### config.mk
export PLATFORM = ihp-sg13g2
export DESIGN_NAME = mux_scan_sequencer
export DESIGN_NICKNAME = d
export VERILOG_FILES = /design/src/rtl/mux_scan_pkg.sv /design/src/rtl/bit_slot_timer.sv /design/src/rtl/mux_scan_sequencer.sv
export SDC_FILE = /design/constraint.sdc
export NUM_CORES = 1
export LEC_CHECK = 0
export ABC_AREA = 1
export BUFFER_PORTS_ARGS = -buffer_cell sg13g2_buf_4
export CAP_MARGIN = 0
export CORE_MARGIN = 22
export CORE_UTILIZATION = 40
export DETAILED_ROUTE_END_ITERATION = 10
export SLEW_MARGIN = 10
export SYNTH_ARGS = -nofsm -noshare
export SYNTH_HDL_FRONTEND = slang
export SYNTH_SLANG_ARGS = --single-unit
export TNS_END_PERCENT = 20
### constraint.sdc
create_clock -name clk -period 0.93 [get_ports clk]
set_input_delay 0.186 -clock clk [delete_from_list [all_inputs] [get_ports clk]]
set_output_delay 0.186 -clock clk [all_outputs]
set_load 0.02 [all_outputs]
### src/rtl/mux_scan_pkg.sv
// Shared types and sizing for the mux scan sequencer and its slot timer.
// Latency: n/a (definitions only).
// Backpressure: n/a (definitions only).
package mux_scan_pkg;

  localparam int WORD_W    = 8;
  localparam int SEL_W     = 3;
  localparam int NUM_BITS  = 8;
  localparam int BIT_CNT_W = 4;

  typedef enum logic [1:0] {
    IDLE   = 2'd0,
    SHIFT  = 2'd1,
    PARITY = 2'd2,
    DONE   = 2'd3
  } state_t;

  // Width of the per-slot cycle counter; a 1-cycle slot still needs one bit.
  function automatic int div_cnt_w(input int div);
    int w;
    w = $clog2(div);
    return (w < 1) ? 1 : w;
  endfunction

endpackage

### src/rtl/bit_slot_timer.sv
// Counts the cycles of one bit slot and flags the last cycle of the slot.
// Latency: tc is combinational from the counter; slot length is DIV cycles.
// Backpressure: none; counts whenever enabled, clr has priority over en.
module bit_slot_timer
  import mux_scan_pkg::*;
#(
  parameter int DIV = 1
)
(
  input  logic clk,
  input  logic rst_n,
  input  logic clr,
  input  logic en,
  output logic tc
);

  localparam int CW = div_cnt_w(DIV);
  localparam logic [CW-1:0] LAST = CW'(DIV - 1);

  logic [CW-1:0] div_cnt;

  assign tc = (div_cnt == LAST);

  // Slot cycle counter, wraps to zero at the end of each slot
  always_ff @(posedge clk) begin
    if (!rst_n) begin
      div_cnt <= '0;
    end else if (clr) begin
      div_cnt <= '0;
    end else if (en) begin
      div_cnt <= tc ? '0 : div_cnt + CW'(1);
    end
  end

endmodule

### src/rtl/mux_scan_sequencer.sv
// Serializes a latched 8-bit word by stepping an external 8:1 mux select and sampling its Y back.
// Latency: bit n valid DIV*(n+1)+1 cycles after the accepting edge; done rides on the last strobe.
// Backpressure: none; start is only taken in IDLE, ignored while busy (MUX_SCAN_PARITY_EN adds a parity bit).
module mux_scan_sequencer
  import mux_scan_pkg::*;
#(
  parameter int DIV       = 1,
  parameter bit MSB_FIRST = 1'b0
)
(
  input  logic              clk,
  input  logic              rst_n,
  input  logic              start,
  input  logic [WORD_W-1:0] data_in,
  input  logic              y_in,
  output logic [WORD_W-1:0] word_out,
  output logic [SEL_W-1:0]  S,
  output logic              bit_out,
  output logic              bit_valid,
  output logic              busy,
  output logic              done
);

  localparam logic [SEL_W-1:0]     SEL_FIRST = MSB_FIRST ? SEL_W'(WORD_W - 1) : '0;
  localparam logic [BIT_CNT_W-1:0] LAST_CAP  = BIT_CNT_W'(NUM_BITS - 1);
  localparam logic [BIT_CNT_W-1:0] ALL_CAP   = BIT_CNT_W'(NUM_BITS);

  state_t               state;
  state_t               state_nxt;
  logic [BIT_CNT_W-1:0] bit_cnt;
  logic                 tc;
  logic                 y_q;
  logic                 cap_q;
  logic                 accept;
  logic                 timer_clr;
  logic                 timer_en;
  logic                 capture;
  logic                 par_emit;
  logic                 out_load;
  logic                 out_bit;

  bit_slot_timer #(
    .DIV (DIV)
  ) u_slot_timer (
    .clk   (clk),
    .rst_n (rst_n),
    .clr   (timer_clr),
    .en    (timer_en),
    .tc    (tc)
  );

  // FSM state register
  always_ff @(posedge clk) begin
    if (!rst_n) begin
      state <= IDLE;
    end else begin
      state <= state_nxt;
    end
  end

  // Next state and per-cycle control strobes
  always_comb begin
    state_nxt = state;
    accept    = 1'b0;
    timer_clr = 1'b0;
    timer_en  = 1'b0;
    capture   = 1'b0;
    par_emit  = 1'b0;
    unique case (state)
      IDLE: begin
        if (start) begin
          accept    = 1'b1;
          timer_clr = 1'b1;
          state_nxt = SHIFT;
        end
      end
      SHIFT: begin
        // Once all 8 samples are in, spend one cycle pushing the last one out
        // so done lines up with its strobe.
        if (bit_cnt == ALL_CAP) begin
`ifdef MUX_SCAN_PARITY_EN
          timer_clr = 1'b1;
          state_nxt = PARITY;
`else
          state_nxt = DONE;
`endif
        end else begin
          timer_en = 1'b1;
          capture  = tc;
        end
      end
      PARITY: begin
`ifdef MUX_SCAN_PARITY_EN
        timer_en = 1'b1;
        if (tc) begin
          par_emit  = 1'b1;
          state_nxt = DONE;
        end
`else
        state_nxt = IDLE;
`endif
      end
      DONE: begin
        state_nxt = IDLE;
      end
      default: begin
        state_nxt = IDLE;
      end
    endcase
  end

  // Serial output source: parity goes straight out, data bits come from the sample stage
  always_comb begin
    out_load = cap_q | par_emit;
    out_bit  = par_emit ? ^word_out : y_q;
  end

  // Latch the word, then walk the select one slot at a time without wrapping
  always_ff @(posedge clk) begin
    if (!rst_n) begin
      word_out <= '0;
      S        <= '0;
      bit_cnt  <= '0;
    end else if (accept) begin
      word_out <= data_in;
      S        <= SEL_FIRST;
      bit_cnt  <= '0;
    end else if (capture) begin
      bit_cnt <= bit_cnt + BIT_CNT_W'(1);
      if (bit_cnt != LAST_CAP) begin
        S <= MSB_FIRST ? S - SEL_W'(1) : S + SEL_W'(1);
      end
    end
  end

  // Sample y_in at slot end, then register it onto the serial output with status flags
  always_ff @(posedge clk) begin
    if (!rst_n) begin
      y_q       <= 1'b0;
      cap_q     <= 1'b0;
      bit_out   <= 1'b0;
      bit_valid <= 1'b0;
      busy      <= 1'b0;
      done      <= 1'b0;
    end else begin
      cap_q <= capture;
      if (capture) begin
        y_q <= y_in;
      end
      bit_valid <= out_load;
      if (out_load) begin
        bit_out <= out_bit;
      end
      busy <= (state_nxt != IDLE);
      done <= (state_nxt == DONE);
    end
  end

endmodule

=== After elaboration in Yosys (flattened, before gate mapping) ===
Index checks and enable logic that the tools add are counted.

* Flip-flop bits (word level): 24
* Bits of input ports: 12
* Output and inout port bits: 15
* Logic and storage cells: 37

* Add/subtract/negate cells: 3
* Equality and inequality tests: 6
* Mux-type cells: 10
* Bitwise logic cells: 2
* Reductions and logical operators: 5

{| class="wikitable"
|+ Operator list
! kind !! count
|-
| two-way mux 1 bit || 7
|-
| == test 2 bit (second input constant) || 3
|-
| one-hot mux 2 bit (3 select lines) || 1
|-
| adder 4 x 1 -> 4 bit (second input constant) || 1
|-
| == test 4 bit (second input constant) || 1
|-
| two-way mux 2 bit || 2
|-
| != test 4 x 3 -> 1 bit (second input constant) || 1
|-
| OR reduction 2 bit || 2
|-
| adder 3 x 1 -> 3 bit (second input constant) || 1
|-
| == test 2 x 1 -> 1 bit (second input constant) || 1
|-
| zero test 2 bit || 1
|-
| inverter 1 bit || 2
|-
| AND reduction 2 bit || 1
|-
| nonzero test 2 bit || 1
|-
| adder 1 bit (second input constant) || 1
|}

=== Logic depth before layout (Yosys ltp) ===
Gate-level depths: netlist of run 1.

* Depth in word-level cells: 4
* Gate-level depth with buffers: 8

=== By module ===
Synthesis of run 1 repeated with hierarchy kept, for this count alone.

* Cells, all modules: 113
* Area total of the unflattened synthesis: 1,801.7 µm²

{| class="wikitable"
|+ By module, submodules not included
! module !! times used !! cells each !! area an instance (µm²)
|-
| mux_scan_sequencer || 1 || 111 || 1,787.2
|-
| bit_slot_timer || 1 || 2 || 14.5
|}

=== Least setup slack after synthesis of run 1 ===
No wires, ideal clock.

* Path type: register to register
* Start: register, netlist name done
* End: register S[0]
* Library setup time: 119 ps
* Data arrival time: 696 ps
* Setup slack: 116 ps
* Cell stages (with the launch flop): 8
* Buffers on the path: 0
* Period minus slack after synthesis: 814 ps
* Cell sequence: dfrbpq_1 -> nand2b_2 -> inv_2 -> nand2_2 -> nor2_2 -> nand2_1 -> nand2_1 -> nor2_1

{| class="wikitable"
|+ RTL lines
! what !! RTL line !! text
|-
| to (signal assigned) || mux_scan_sequencer.sv:131 || <nowiki>S <= MSB_FIRST ? S - SEL_W'(1) : S + SEL_W'(1);</nowiki>
|-
| to (decl) || mux_scan_sequencer.sv:17 || <nowiki>output logic [SEL_W-1:0] S,</nowiki>
|}

=== Final worst setup path of run 1 ===
* Start: register bit_cnt[3]
* End: register y_q

* Cells in the longest elaborated chain, start to end: 3

{| class="wikitable"
|+ RTL lines
! what !! RTL line !! text
|-
| from (decl) || mux_scan_sequencer.sv:30 || <nowiki>logic [BIT_CNT_W-1:0] bit_cnt;</nowiki>
|-
| from (signal assigned) || mux_scan_sequencer.sv:129 || <nowiki>bit_cnt <= bit_cnt + BIT_CNT_W'(1);</nowiki>
|-
| == test 4 bit || mux_scan_sequencer.sv:80 || <nowiki>if (bit_cnt == ALL_CAP) begin</nowiki>
|-
| two-way mux 1 bit || mux_scan_sequencer.sv:80 ||
|-
| two-way mux 1 bit || mux_scan_sequencer.sv:69 || <nowiki>unique case (state)</nowiki>
|-
| to (signal assigned) || mux_scan_sequencer.sv:148 || <nowiki>y_q <= y_in;</nowiki>
|-
| to (decl) || mux_scan_sequencer.sv:32 || <nowiki>logic y_q;</nowiki>
|}

No other way between the ends.
A chain may end at the register's enable or synchronous reset.

==> results of run 1 <==
## layer usage
layer,up-vias,global-route usage (%)
Metal5,-,0
Metal4,0,0
Metal3,6,5.92
Metal2,308,9.23
Metal1,435,-
## synthesized netlist by cell type
cell	count
sg13g2_dfrbpq_1	21
sg13g2_xor2_1	1
sg13g2_nor3_1	5
sg13g2_inv_2	1
sg13g2_a21oi_1	6
sg13g2_nor2_2	2
sg13g2_xnor2_1	1
sg13g2_nand3_1	2
sg13g2_nand2_2	2
sg13g2_inv_1	18
sg13g2_nor2_1	13
sg13g2_buf_8	1
sg13g2_o21ai_1	12
sg13g2_nand2_1	19
sg13g2_nand2b_2	1
sg13g2_tiehi	1
## timing repair
| item | in CTS | in global routing |
|---|---|---|
| setup buffers | 0 | 1 |
| endpoints found under the setup margin | 0 | 3 |
| resized for setup | 0 | 4 |
| hold buffers | 0 | 0 |
| endpoints found under the hold margin | 0 | 0 |
## area by class of cell
class | count | area (um^2)
clock buffers | 5 | 45.4
clock inverters | 3 | 16.3
fillers | 235 | 1850
inverters | 19 | 105
multi-input cells | 64 | 561
flip-flops and latches | 21 | 1030
tie cells | 21 | 152
repair buffers | 31 | 437
## stage by stage
| step | worst slack [ns] | power (mW) | std cells | utilization, % | hold slack, ns |
|---|---|---|---|---|---|
| 2_1_floorplan | 0.116 | 1.42 | 126 | - | 0.256 |
| 3_3_place_gp | 0.0444 | 1.51 | 155 | 53.5 | 0.271 |
| 3_5_place_dp | 0.0234 | 1.52 | 155 | 53.5 | 0.273 |
| 4_1_cts | 0.0490 | 1.82 | 163 | 55.0 | 0.142 |
| 5_1_grt | 0.00304 | 1.88 | 164 | 56.0 | 0.136 |
| 6_report | 0.0915 | 1.81 | 164 | 56.0 | 0.155 |
## power by group
| group | internal (mW) | switching [mW] | total (mW) |
|---|---|---|---|
| Combinational | 0.0982 | 0.108 | 0.206 |
| Sequential | 1.28 | 0.0207 | 1.30 |
| Clock | 0.117 | 0.184 | 0.301 |
## critical path, stage by stage (launching register included)
cell	delay (ns)
sg13g2_dfrbpq_2	0.21
sg13g2_inv_1	0.05
sg13g2_nor2_1	0.10
sg13g2_nand2_2	0.07
sg13g2_nand2_2	0.07
sg13g2_buf_8	0.08
sg13g2_o21ai_1	0.05
sg13g2_a21oi_1	0.08
## worst max-delay path by stage
stage	slack, ns	start	cells after the start	to
2_1_floorplan	0.12	done	7	S[0]
3_5_place_dp	0.02	start	7	word_out[2]
3_3_place_gp	0.04	start	7	word_out[5]
5_1_grt	0.003	done	5	word_out[2]
6_report	0.09	bit_cnt[3]	7	y_q
4_1_cts	0.05	bit_cnt[0]	6	S[2]
## cell families after synthesis
family	after synthesis	share of synthesized area [%]
buf+inv	20	7.53
flops	21	60.1
simple gates	44	20.7
xor+xnor	2	1.70
compound gates	18	9.54
other cells	1	0.424
==> results.txt, run 1 <==
The library cells used most frequently in the layout, excluding fill and tap cells, are sg13g2_buf_4 (27), sg13g2_tiehi (21), sg13g2_inv_1 (21), sg13g2_dfrbpq_1 (20), sg13g2_nand2_1 (18). The tools report the startpoint of the worst hold path as rst_n. Number of max-fanout violations in the final report: 0. The worst register-to-register path begins at bit_cnt[3]. The die is 109 um tall. The final instance area is 2350 um^2, and the post-synthesis area per instance is 16.1 um^2. The logs give 0.09 ns for the reg2reg setup slack and 1710 um^2 for the post-synthesis cell area. The run gives 0 ns as the setup TNS. Tap insertion was completed with 0 tapcells. Timing would allow up to 1.19 GHz. For the placed wire-length estimate after detailed placement, the log shows 2.34 mm. TritonCTS built the clock tree.

The final number of setup-violating endpoints is 0, and the via count of the first global-routing pass is 756. The run finished with clean final reports. The core region is 4190 um^2. The routed length per placed instance came out at 17.5 um. The clock latency at the later pin of the worst-skew pair is 0.19 ns, and the minimum clock period is 0.839 ns. The number of clock sinks seen by CTS is 21.

The actual slew at the worst max-slew pin is 0.199 ns. For this run, design rule violations remaining after detail routing come to 0. Buffers placed on the I/O ports in this run total 26. The root buffer cell chosen for the clock tree is sg13g2_buf_2.

The number of flip-flops and latches in the synthesized netlist was 21. The post-detailed-route count of antenna-violating nets is 0. The count of warnings emitted by yosys was 1. The share of synthesized area occupied by flip-flops and latches was 60.1%; the depth of the CTS H-tree was 2. The register with the most flip-flops in the layout has 8 of them.

The worst voltage drop across the vdd grid came out at 6390 uV. The clock passes through at most 2 buffers. Power spread over the standard cell area amounts to 769 nW/um^2. For the final database, setup skew stands at 0.00511 ns.

In the routed layout, each cell is associated on average with a via count of 4.57. By startpoint and endpoint, the worst setup path is classified as reg -> reg. The initialized floorplan defines 17 standard-cell rows. The first global-routing pass estimated 4.66 mm of wire. In the synthesized netlist, the number of instances is 106.

The die covers 12000 um^2. After detailed routing, the Metal3 layer carries 1.30 mm of wire. The tools report the sort of element at the end of the critical path as a register. Max-cap violations in this run came to 0. The logs give 3.68% for the global routing usage summed across all routing layers and 25 for the initial DRC count. The detailed router placed 749 vias in this run. Setup repair after global routing left no endpoint under its margin. The area growth from synthesis to final layout is 37.2%.

The library cell used most frequently in the layout, excluding fill and tap cells, is sg13g2_buf_4. The total count of hold-check failures in the final report came out at 0. Pin count of the biggest net entering global routing: 9. STA puts the critical path data arrival time at 0.90 ns. The worst setup path is launched from a register. 27 I/O pins were placed. The placed instances occupy a cell area of 2250 um^2. The routability congestion estimate is 0.517. The largest register by flop count was word_out. Along the worst path, the maximum fanout reaches 4. After the last flow step, the layout net total stands at 175. Number of buffers created by CTS: 5. For this run the aggregate overflow at the end of global routing stands at 0. In this run the worst hold path is classified as in -> reg. The final critical path takes up 90.2% of the cycle. X dimension of the die: 109 um.

The tools report the initial antenna violation count as 0. The run gives 0 as the number of inserted diodes. The initial utilization of the core area, before any placement, comes to 40.8%.

The highest metal layer used by the detailed router is Metal4. The run gives 0 as the final-report max-slew violation count. For the worst setup path, the data required time is 1.00 ns. The share of post-route cells with drive strength above 1 was 26.2%. After clock tree synthesis, the clock-pin slew on the worst setup and hold paths is 0.06 ns.

Summed over all instances, the cell type with the most area after synthesis is sg13g2_dfrbpq_1. Measured against its own limit, the worst slew margin works out to 92.1%. The worst hold endpoint is bit_valid. Along the worst hold path, the cell count comes to 3.

The pre-antenna-repair detailed-routing pass consisted of 3 iterations. In the final layout, the registers with the most flip-flops are word_out x8, bit_cnt x4, S x3. Ranked by total cell area, the synthesized netlist is headed by sg13g2_dfrbpq_1 (60%), sg13g2_nand2_1 (8.1%), sg13g2_o21ai_1 (6.4%).

Measured in cells, the most critical reg-to-reg path has a length of 7. The number of distinct standard cells referenced by the synthesized netlist was 16. Summed over all cells, the static leakage comes to 129 nW.

The portion of synthesized cell area occupied by the leading cell type came out at 60.1%. In the detailed route, the total length drawn on Metal4 is 37 um. The tools report the critical register-to-register path endpoint as y_q.

The routed design has 2.88 mm of wire. The wire length the detailed router placed on Metal2 was 1.54 mm.
Note: power is estimated with default switching activity, not from simulation.
==> run 2: changes to the inputs <==
--- a/config.mk
+++ b/config.mk
@@ -13,2 +13,4 @@
 export DETAILED_ROUTE_END_ITERATION = 10
+export HOLD_SLACK_MARGIN = 0.12
+export PLACE_DENSITY = 0.67
 export SLEW_MARGIN = 10
--- a/constraint.sdc
+++ b/constraint.sdc
@@ -3,2 +3,2 @@
 set_output_delay 0.186 -clock clk [all_outputs]
-set_load 0.02 [all_outputs]
+set_load 0.01 [all_outputs]
==> run 2 against run 1 <==
- via count up 0.40%
- worst hold slack worse by 0.0023 ns
- critical path depth down 1
- global-route usage up 0.14 points
- die area unchanged
- clock skew down 0.0022 ns
- critical path type unchanged
- largest cell class unchanged
- largest power group unchanged
==> results.txt, run 2 (synthesis results as in run 1) <==
The power spent charging and discharging nets was 0.302 mW (-3.3%); the delay of the slowest cell on the worst path was 0.20 ns (about the same). The number of violations of the max-capacitance limit is 0 (unchanged). TritonCTS built the clock tree.

The logs give 17 (unchanged) for the site row count and 3.82% (+0.14 points) for the global routing usage summed across all routing layers. The y dimension of the die came out at 109 um (unchanged). On the critical path the largest part of the delay comes from simple AND/OR/NAND/NOR gates. The number of clock sinks seen by CTS came out at 21 (unchanged). The largest register by flop count was word_out. The worst voltage drop across the vdd grid was 4670 uV (-27%); the final number of setup-violating endpoints was 0 (unchanged).

The buffer levels on the longest clock path was 2 (unchanged). The buffer cell driving the clock tree root was sg13g2_buf_2. The tools report the worst reg2reg path startpoint as done. The initial antenna violation count is 0 (unchanged). The run gives 45 (+80%) as the initial DRC count.

The switching power as a share of total power is 16.9% (-0.39 points), and the x dimension of the die is 109 um (unchanged). The effective utilization at floorplan is 40.8% (unchanged), and the depth of the CTS H-tree is 2 (unchanged). The final critical-path share of the clock period is 89.5% (-0.65 points), and the internal power contribution is 1.48 mW (-0.61%).

The setup clock skew after layout is 0.00294 ns (-0.00217 ns). The minimum clock period is 0.832 ns (-0.00604 ns), and the wire length after detailed routing is 2.97 mm (+3.2%). For the top-level port count, the log shows 27 (unchanged). The tools report the total power draw as 1.79 mW (-1.1%).

In the layout the commonest cells are sg13g2_buf_4 (27), sg13g2_tiehi (21), sg13g2_inv_1 (21), sg13g2_dfrbpq_1 (19), sg13g2_nand2_1 (18). The share of post-route cells with drive strength above 1 is 27.0% (+0.77 points), and the required time of the worst setup path is 1.01 ns (about the same). The final-report max-slew violation count was 0 (unchanged). The number of non-filler instances in the completed layout was 163 (-0.61%); the total cell area at the placement stage was 2250 um^2 (about the same). The run gives 2.45 mm (+4.6%) as the placed wire-length estimate after detailed placement. The via count of the first global-routing pass is 807 (+6.7%), and the final instance area is 2330 um^2 (-0.85%). The area of the placeable core was 4190 um^2 (unchanged); the worst path buffer plus inverter count was 1 (-1). The most common library cell in the layout ignoring fill and taps is sg13g2_buf_4. The routed length per placed instance is 18.2 um (+3.8%). The clock edge transition at the registers on the reported setup and hold paths works out to 0.06 ns (about the same).

The number of buffers added for setup after CTS came out at 0 (unchanged). The area growth from synthesis to final layout was 36.1%; the peak fanout along the critical path was 6 (+2). Upper clock frequency limit: 1.20 GHz (+0.73%).

The flow ran to the end, and the final reports show no timing, DRC or antenna violations. The largest registers in the layout are word_out x8, bit_cnt x4, S x3. The run gives 17.1% (+0.5 points) as the relative contribution of the clock network to total power. For the routability congestion estimate, the log shows 0.510 (-1.4%). First element of the critical path: done. The tools report the number of max-fanout violations in the final report as 0 (unchanged).

The combinational share of power was 10.1% (-1.3 points). Number of placed instances, taps included: 155 (unchanged). The residual overflow from global routing was 0 (unchanged); the flip-flop count of the largest register after layout was 8 (unchanged). The number of well taps was 0 (unchanged). For the static leakage, the log shows 129 nW (+0.29%). The areal power density over the cells was 767 nW/um^2 (-0.23%).

The worst setup path is launched from a register. For the clock latency at the later pin of the worst-skew pair, the log shows 0.19 ns (about the same). By instance count, the cell type seen most on the critical path is sg13g2_nor2_1. The arrival time at the worst endpoint was 0.91 ns (about the same); the actual slew at the worst max-slew pin was 0.203 ns (+0.00432 ns).

The number of buffer cells added on primary ports was 26 (unchanged); the number of buffers created by CTS was 5 (unchanged). The tools report the part of the power in registers as 72.7% (+0.7 points). The mean number of vias per cell was 4.61 (+1.0%); the post-detailed-route count of antenna-violating nets was 0 (unchanged). The worst hold path begins at rst_n. The logs give 3 (unchanged) for the first-pass iteration count of the detailed router and 12000 um^2 (unchanged) for the die outline area. The classification of the worst-slack hold path was in -> reg. On the critical path, the stage with the largest delay is an instance of sg13g2_dfrbpq_2. The worst setup path is of the reg -> reg kind. Setup repair after global routing could not meet its margin everywhere. The run gives 4.82 mm (+3.4%) as the first-pass GRT wire length. The remaining max-slew budget at the tightest pin came out at 91.9% (-0.17 points). The worst setup path is captured at a register.

For the number of inserted diodes, the log shows 0 (unchanged). The final net count came out at 174 (-0.57%). The count of unresolved DRC violations after routing is 0 (unchanged), and the total count of hold-check failures in the final report is 0 (unchanged). The run gives 752 (+0.40%) as the total via count in the routed design. Walking the worst path, the cells encountered are nand2b_2 > inv_2 > nand2_2 > nor3_1 > nor2_1 > nor2_1.

The run gives 9 (unchanged) as the pin count of the biggest net entering global routing.
[run 2: changes by cell type in the layout (fill, tap and decap cells not counted), sizes merged]
cell  delta
buf      -1
[run 2: stage by stage]
| step | TNS (ns) | hold slack, ns | util (%) | setup WS, ns |
|---|---|---|---|---|
| finish | 0 | 0.153 | 55.5 | 0.0975 |
| global placement | 0 | 0.264 | 53.6 | 0.0784 |
| detailed placement | 0 | 0.274 | 53.6 | 0.0237 |
| CTS | 0 | 0.141 | 55.1 | 0.0268 |
| global route | -0.0124 | 0.135 | 55.5 | -0.00625 |
| floorplan | 0 | 0.256 | - | 0.157 |
[run 2: power groups by stage]
stage	Clock [mW]	Combinational [mW]	Sequential (mW)
floorplan	0	0.0808	1.32
global placement	0	0.180	1.32
detailed placement	0	0.184	1.32
CTS	0.318	0.185	1.30
global route	0.352	0.203	1.30
finish	0.306	0.181	1.30
[run 2: what timing repair did]
action	CTS	global route
pin swaps	0	1
resized for setup	1	4
endpoints found under the setup margin	1	3
gates cloned	0	0
hold buffers	0	0
[run 2: path summary, 6_finish.rpt]
check / end / slack, ns / cells past startpoint
worst max-delay path: S[1] / 0.1 / 6
worst min-delay path: bit_valid / 0.15 / 3
worst max register to register: S[1] / 0.1 / 6
worst min register to register: bit_valid / 0.29 / 2
[run 2: layout make-up]
class | count | area (um^2)
Fill cell | 235 | 1870
Sequential cell | 21 | 1030
Multi-Input combinational cell | 64 | 561
Timing Repair Buffer | 30 | 415
Tie cell | 21 | 152
Inverter | 19 | 105
Clock buffer | 5 | 45.4
Clock inverter | 3 | 16.3
[run 2: worst register-to-register path: stages, from the launching register on]
cell	delay, ns
sg13g2_dfrbpq_2	0.20
sg13g2_nand2b_2	0.14
sg13g2_inv_2	0.05
sg13g2_nand2_2	0.09
sg13g2_nor3_1	0.13
sg13g2_nor2_1	0.06
sg13g2_nor2_1	0.05
[run 2: layer usage]
| layer | wire (um) | share of wire, % | up-vias | track usage [%] |
|---|---|---|---|---|
| Metal1 | - | - | 433 | - |
| Metal2 | 1660 | 56 | 315 | 9.55 |
| Metal3 | 1280 | 43 | 4 | 6.16 |
| Metal4 | 31 | 1.0 | 0 | 0 |
| Metal5 | 0 | 0 | - | 0 |
==> run 3: changes to the inputs <==
PLACE_DENSITY = 0.71   (was 0.67)
==> run 3 against run 2 <==
- fmax is 3.0% lower
- critical path type unchanged
- power rose by 0.28%
- register-to-register slack got worse by 0.03 ns
- worst setup slack got worse by 0.026 ns
- die area unchanged
- sequential power barely moved
- combinational power barely moved
- routed wire length rose by 4.4%
==> results.txt, run 3 (synthesis results as in run 1) <==
The run finished with clean final reports. The routed length per placed instance came out at 19.0 um (+4.4%). The number of buffers created by CTS came out at 5 (unchanged).

The final critical-path share of the clock period was 92.3% (+2.8 points). The logs give 3.10 mm (+4.4%) for the wire length after detailed routing and 0 (unchanged) for the initial antenna violation count. The area growth from synthesis to final layout came out at 35.9% (about the same). More flip-flops sit in one register than any other, and that register is word_out.

STA classifies the critical path endpoint as a register. The Metal4 layer wire length in the routed design is 73 um (+140%). The logs give 2330 um^2 (about the same) for the final instance area and 1.17 GHz (-3.0%) for the upper clock frequency limit. The wire length the detailed router placed on Metal2 was 1.70 mm (+2.5%). The post-detailed-route count of antenna-violating nets is 0 (unchanged), and the y dimension of the die is 109 um (unchanged).

The run gives 12000 um^2 (unchanged) as the die outline area. The tools report the number of max-fanout violations in the final report as 0 (unchanged). The logs give 47 (+4.4%) for the initial DRC count and 4190 um^2 (unchanged) for the area of the placeable core.

The buffer levels on the longest clock path was 2 (unchanged). Setup repair after global routing could not meet its margin everywhere. The library cell used most frequently in the layout, excluding fill and tap cells, is sg13g2_buf_4.

The share of post-route cells with drive strength above 1 is 26.4% (-0.61 points), and the flip-flop count of the largest register after layout is 8 (unchanged). TritonCTS built the clock tree. The setup clock skew after layout came out at 0.00660 ns (+0.00366 ns). Routed signal wires occupy layers up through Metal4.

The logs give 4 (+1) for the first-pass iteration count of the detailed router and 781 (+3.9%) for the total via count in the routed design. The critical path goes through nor3_1 > nor2_2 > buf_2 > nand2_1 > o21ai_1. The tools report the routability congestion estimate as 0.525 (+2.9%). CTS placed an instance of sg13g2_buf_2 at the clock tree root.

The depth of the CTS H-tree is 2 (unchanged), and the pin count of the biggest net entering global routing is 9 (unchanged). STA classifies the critical path startpoint as a register. The tools report the number of inserted diodes as 0 (unchanged).

The worst hold margin came out at 0.154 ns (+0.00140 ns). Classification of the worst-slack hold path: in -> reg. The number of filler instances in the final layout is 244 (+3.8%).

The logs give 21 (unchanged) for the number of clock sinks seen by CTS and 0.93 ns (+0.02 ns) for the arrival time at the worst endpoint. The required time of the worst setup path is 1.01 ns (about the same), and the static leakage is 127 nW (-1.9%). The placed wire-length estimate after detailed placement was 2.57 mm (+4.7%); the peak fanout along the critical path was 8 (+2). The clock latency at the later pin of the worst-skew pair is 0.19 ns (about the same), and the final net count is 174 (unchanged). The tools report the number of well taps as 0 (unchanged).

The x dimension of the die is 109 um (unchanged), and the residual overflow from global routing is 0 (unchanged). Global routing usage summed across all routing layers: 3.90% (+0.077 points). The areal power density over the cells is 770 nW/um^2 (+0.36%).

The logs give 40.8% (unchanged) for the effective utilization at floorplan and 5.03 mm (+4.5%) for the first-pass GRT wire length. The site row count is 17 (unchanged), and the clock edge transition at the registers on the reported setup and hold paths is 0.07 ns (about the same). The final-report max-slew violation count came out at 0 (unchanged). The number of buffer cells added on primary ports is 26 (unchanged), and the hold buffer count at CTS is 0 (unchanged). Actual slew at the worst max-slew pin: 0.203 ns (-0.000500 ns). The worst path buffer plus inverter count was 1 (unchanged); the number of violations of the max-capacitance limit was 0 (unchanged). The logs give 1.33 mm (+3.9%) for the Metal3 wire length and 55.4% (about the same) for the share of the core filled with cells in the final layout. The tools report the final number of setup-violating endpoints as 0 (unchanged).

In the layout the commonest cells are sg13g2_buf_4 (27), sg13g2_tiehi (21), sg13g2_inv_1 (21), sg13g2_dfrbpq_1 (20), sg13g2_nand2_1 (18). The run gives 0 (unchanged) as the count of unresolved DRC violations after routing. The delay of the slowest cell on the worst path was 0.22 ns (+0.02 ns). The minimum clock period was 0.858 ns (+0.0256 ns); the total count of hold-check failures in the final report was 0 (unchanged). The mean number of vias per cell was 4.79 (+3.9%); the worst voltage drop across the vdd grid was 3380 uV (-28%). In the final layout, the registers with the most flip-flops are word_out x8, bit_cnt x4, S x3.

The slowest cell on the critical path was sg13g2_dfrbpq_1. Remaining max-slew budget at the tightest pin: 91.9% (about the same). The worst setup path is of the reg -> reg kind. The run gives 2250 um^2 (unchanged) as the total cell area at the placement stage.

Kind of cell with the highest combined delay on the critical path: simple AND/OR/NAND/NOR gates. Top-level port count: 27 (unchanged). The via count of the first global-routing pass came out at 813 (+0.74%).
-- run 3: cell types whose count changed in the layout (fill, tap and decap cells not counted) --
cell / change
sg13g2_dfrbpq_1: +1
sg13g2_dfrbpq_2: -1
-- run 3: worst paths after layout --
kind,start,end,slack [ns],depth (start not counted)
worst max-delay path,state[0],word_out[3],0.07,5
worst max register to register,state[0],word_out[3],0.07,5
worst min register to register,cap_q,bit_valid,0.29,2
worst min-delay path,data_in[5],word_out[5],0.15,3
-- run 3: layout make-up --
type	instances	area, um^2	area share, %
inverters	19	105	4.52
multi-input cells	64	561	24.1
flip-flops and latches	21	1030	44.3
clock buffers	5	45.4	1.95
tie cells	21	152	6.55
repair buffers	30	415	17.9
clock inverters	3	16.3	0.702
-- run 3: layer usage --
| metal | vias up | GRT usage [%] |
|---|---|---|
| Metal1 | 435 | - |
| Metal2 | 329 | 10.2 |
| Metal3 | 17 | 5.98 |
| Metal4 | 0 | 0 |
| Metal5 | - | 0 |
-- run 3: worst min-delay path, delay by kind of cell --
family | cells | cell delay [ns]
compound gates | 1 | 0.05
buf+inv | 2 | 0.09
-- run 3: report_power, final --
group          internal (mW)  total, mW  switching [mW]
logic                 0.0893      0.182          0.0928
registers               1.28       1.30          0.0225
clock network          0.117      0.309           0.192
total                   1.48       1.79           0.307
-- run 3: per-stage QoR --
stage                     std cells  power [mW]  setup WS [ns]  setup TNS, ns
after global placement          155        1.50         0.0429              0
final                           163        1.79         0.0719              0
after detailed placement        155        1.51         0.0149              0
after floorplan                 126        1.41          0.157              0
after global routing            163        1.87        -0.0155        -0.0605
after CTS                       163        1.81         0.0467              0
-- run 3: repair_timing --
item                       in CTS  in global routing
setup endpoints to repair       0                  8
gates resized for setup         0                  4
setup buffers                   0                  0
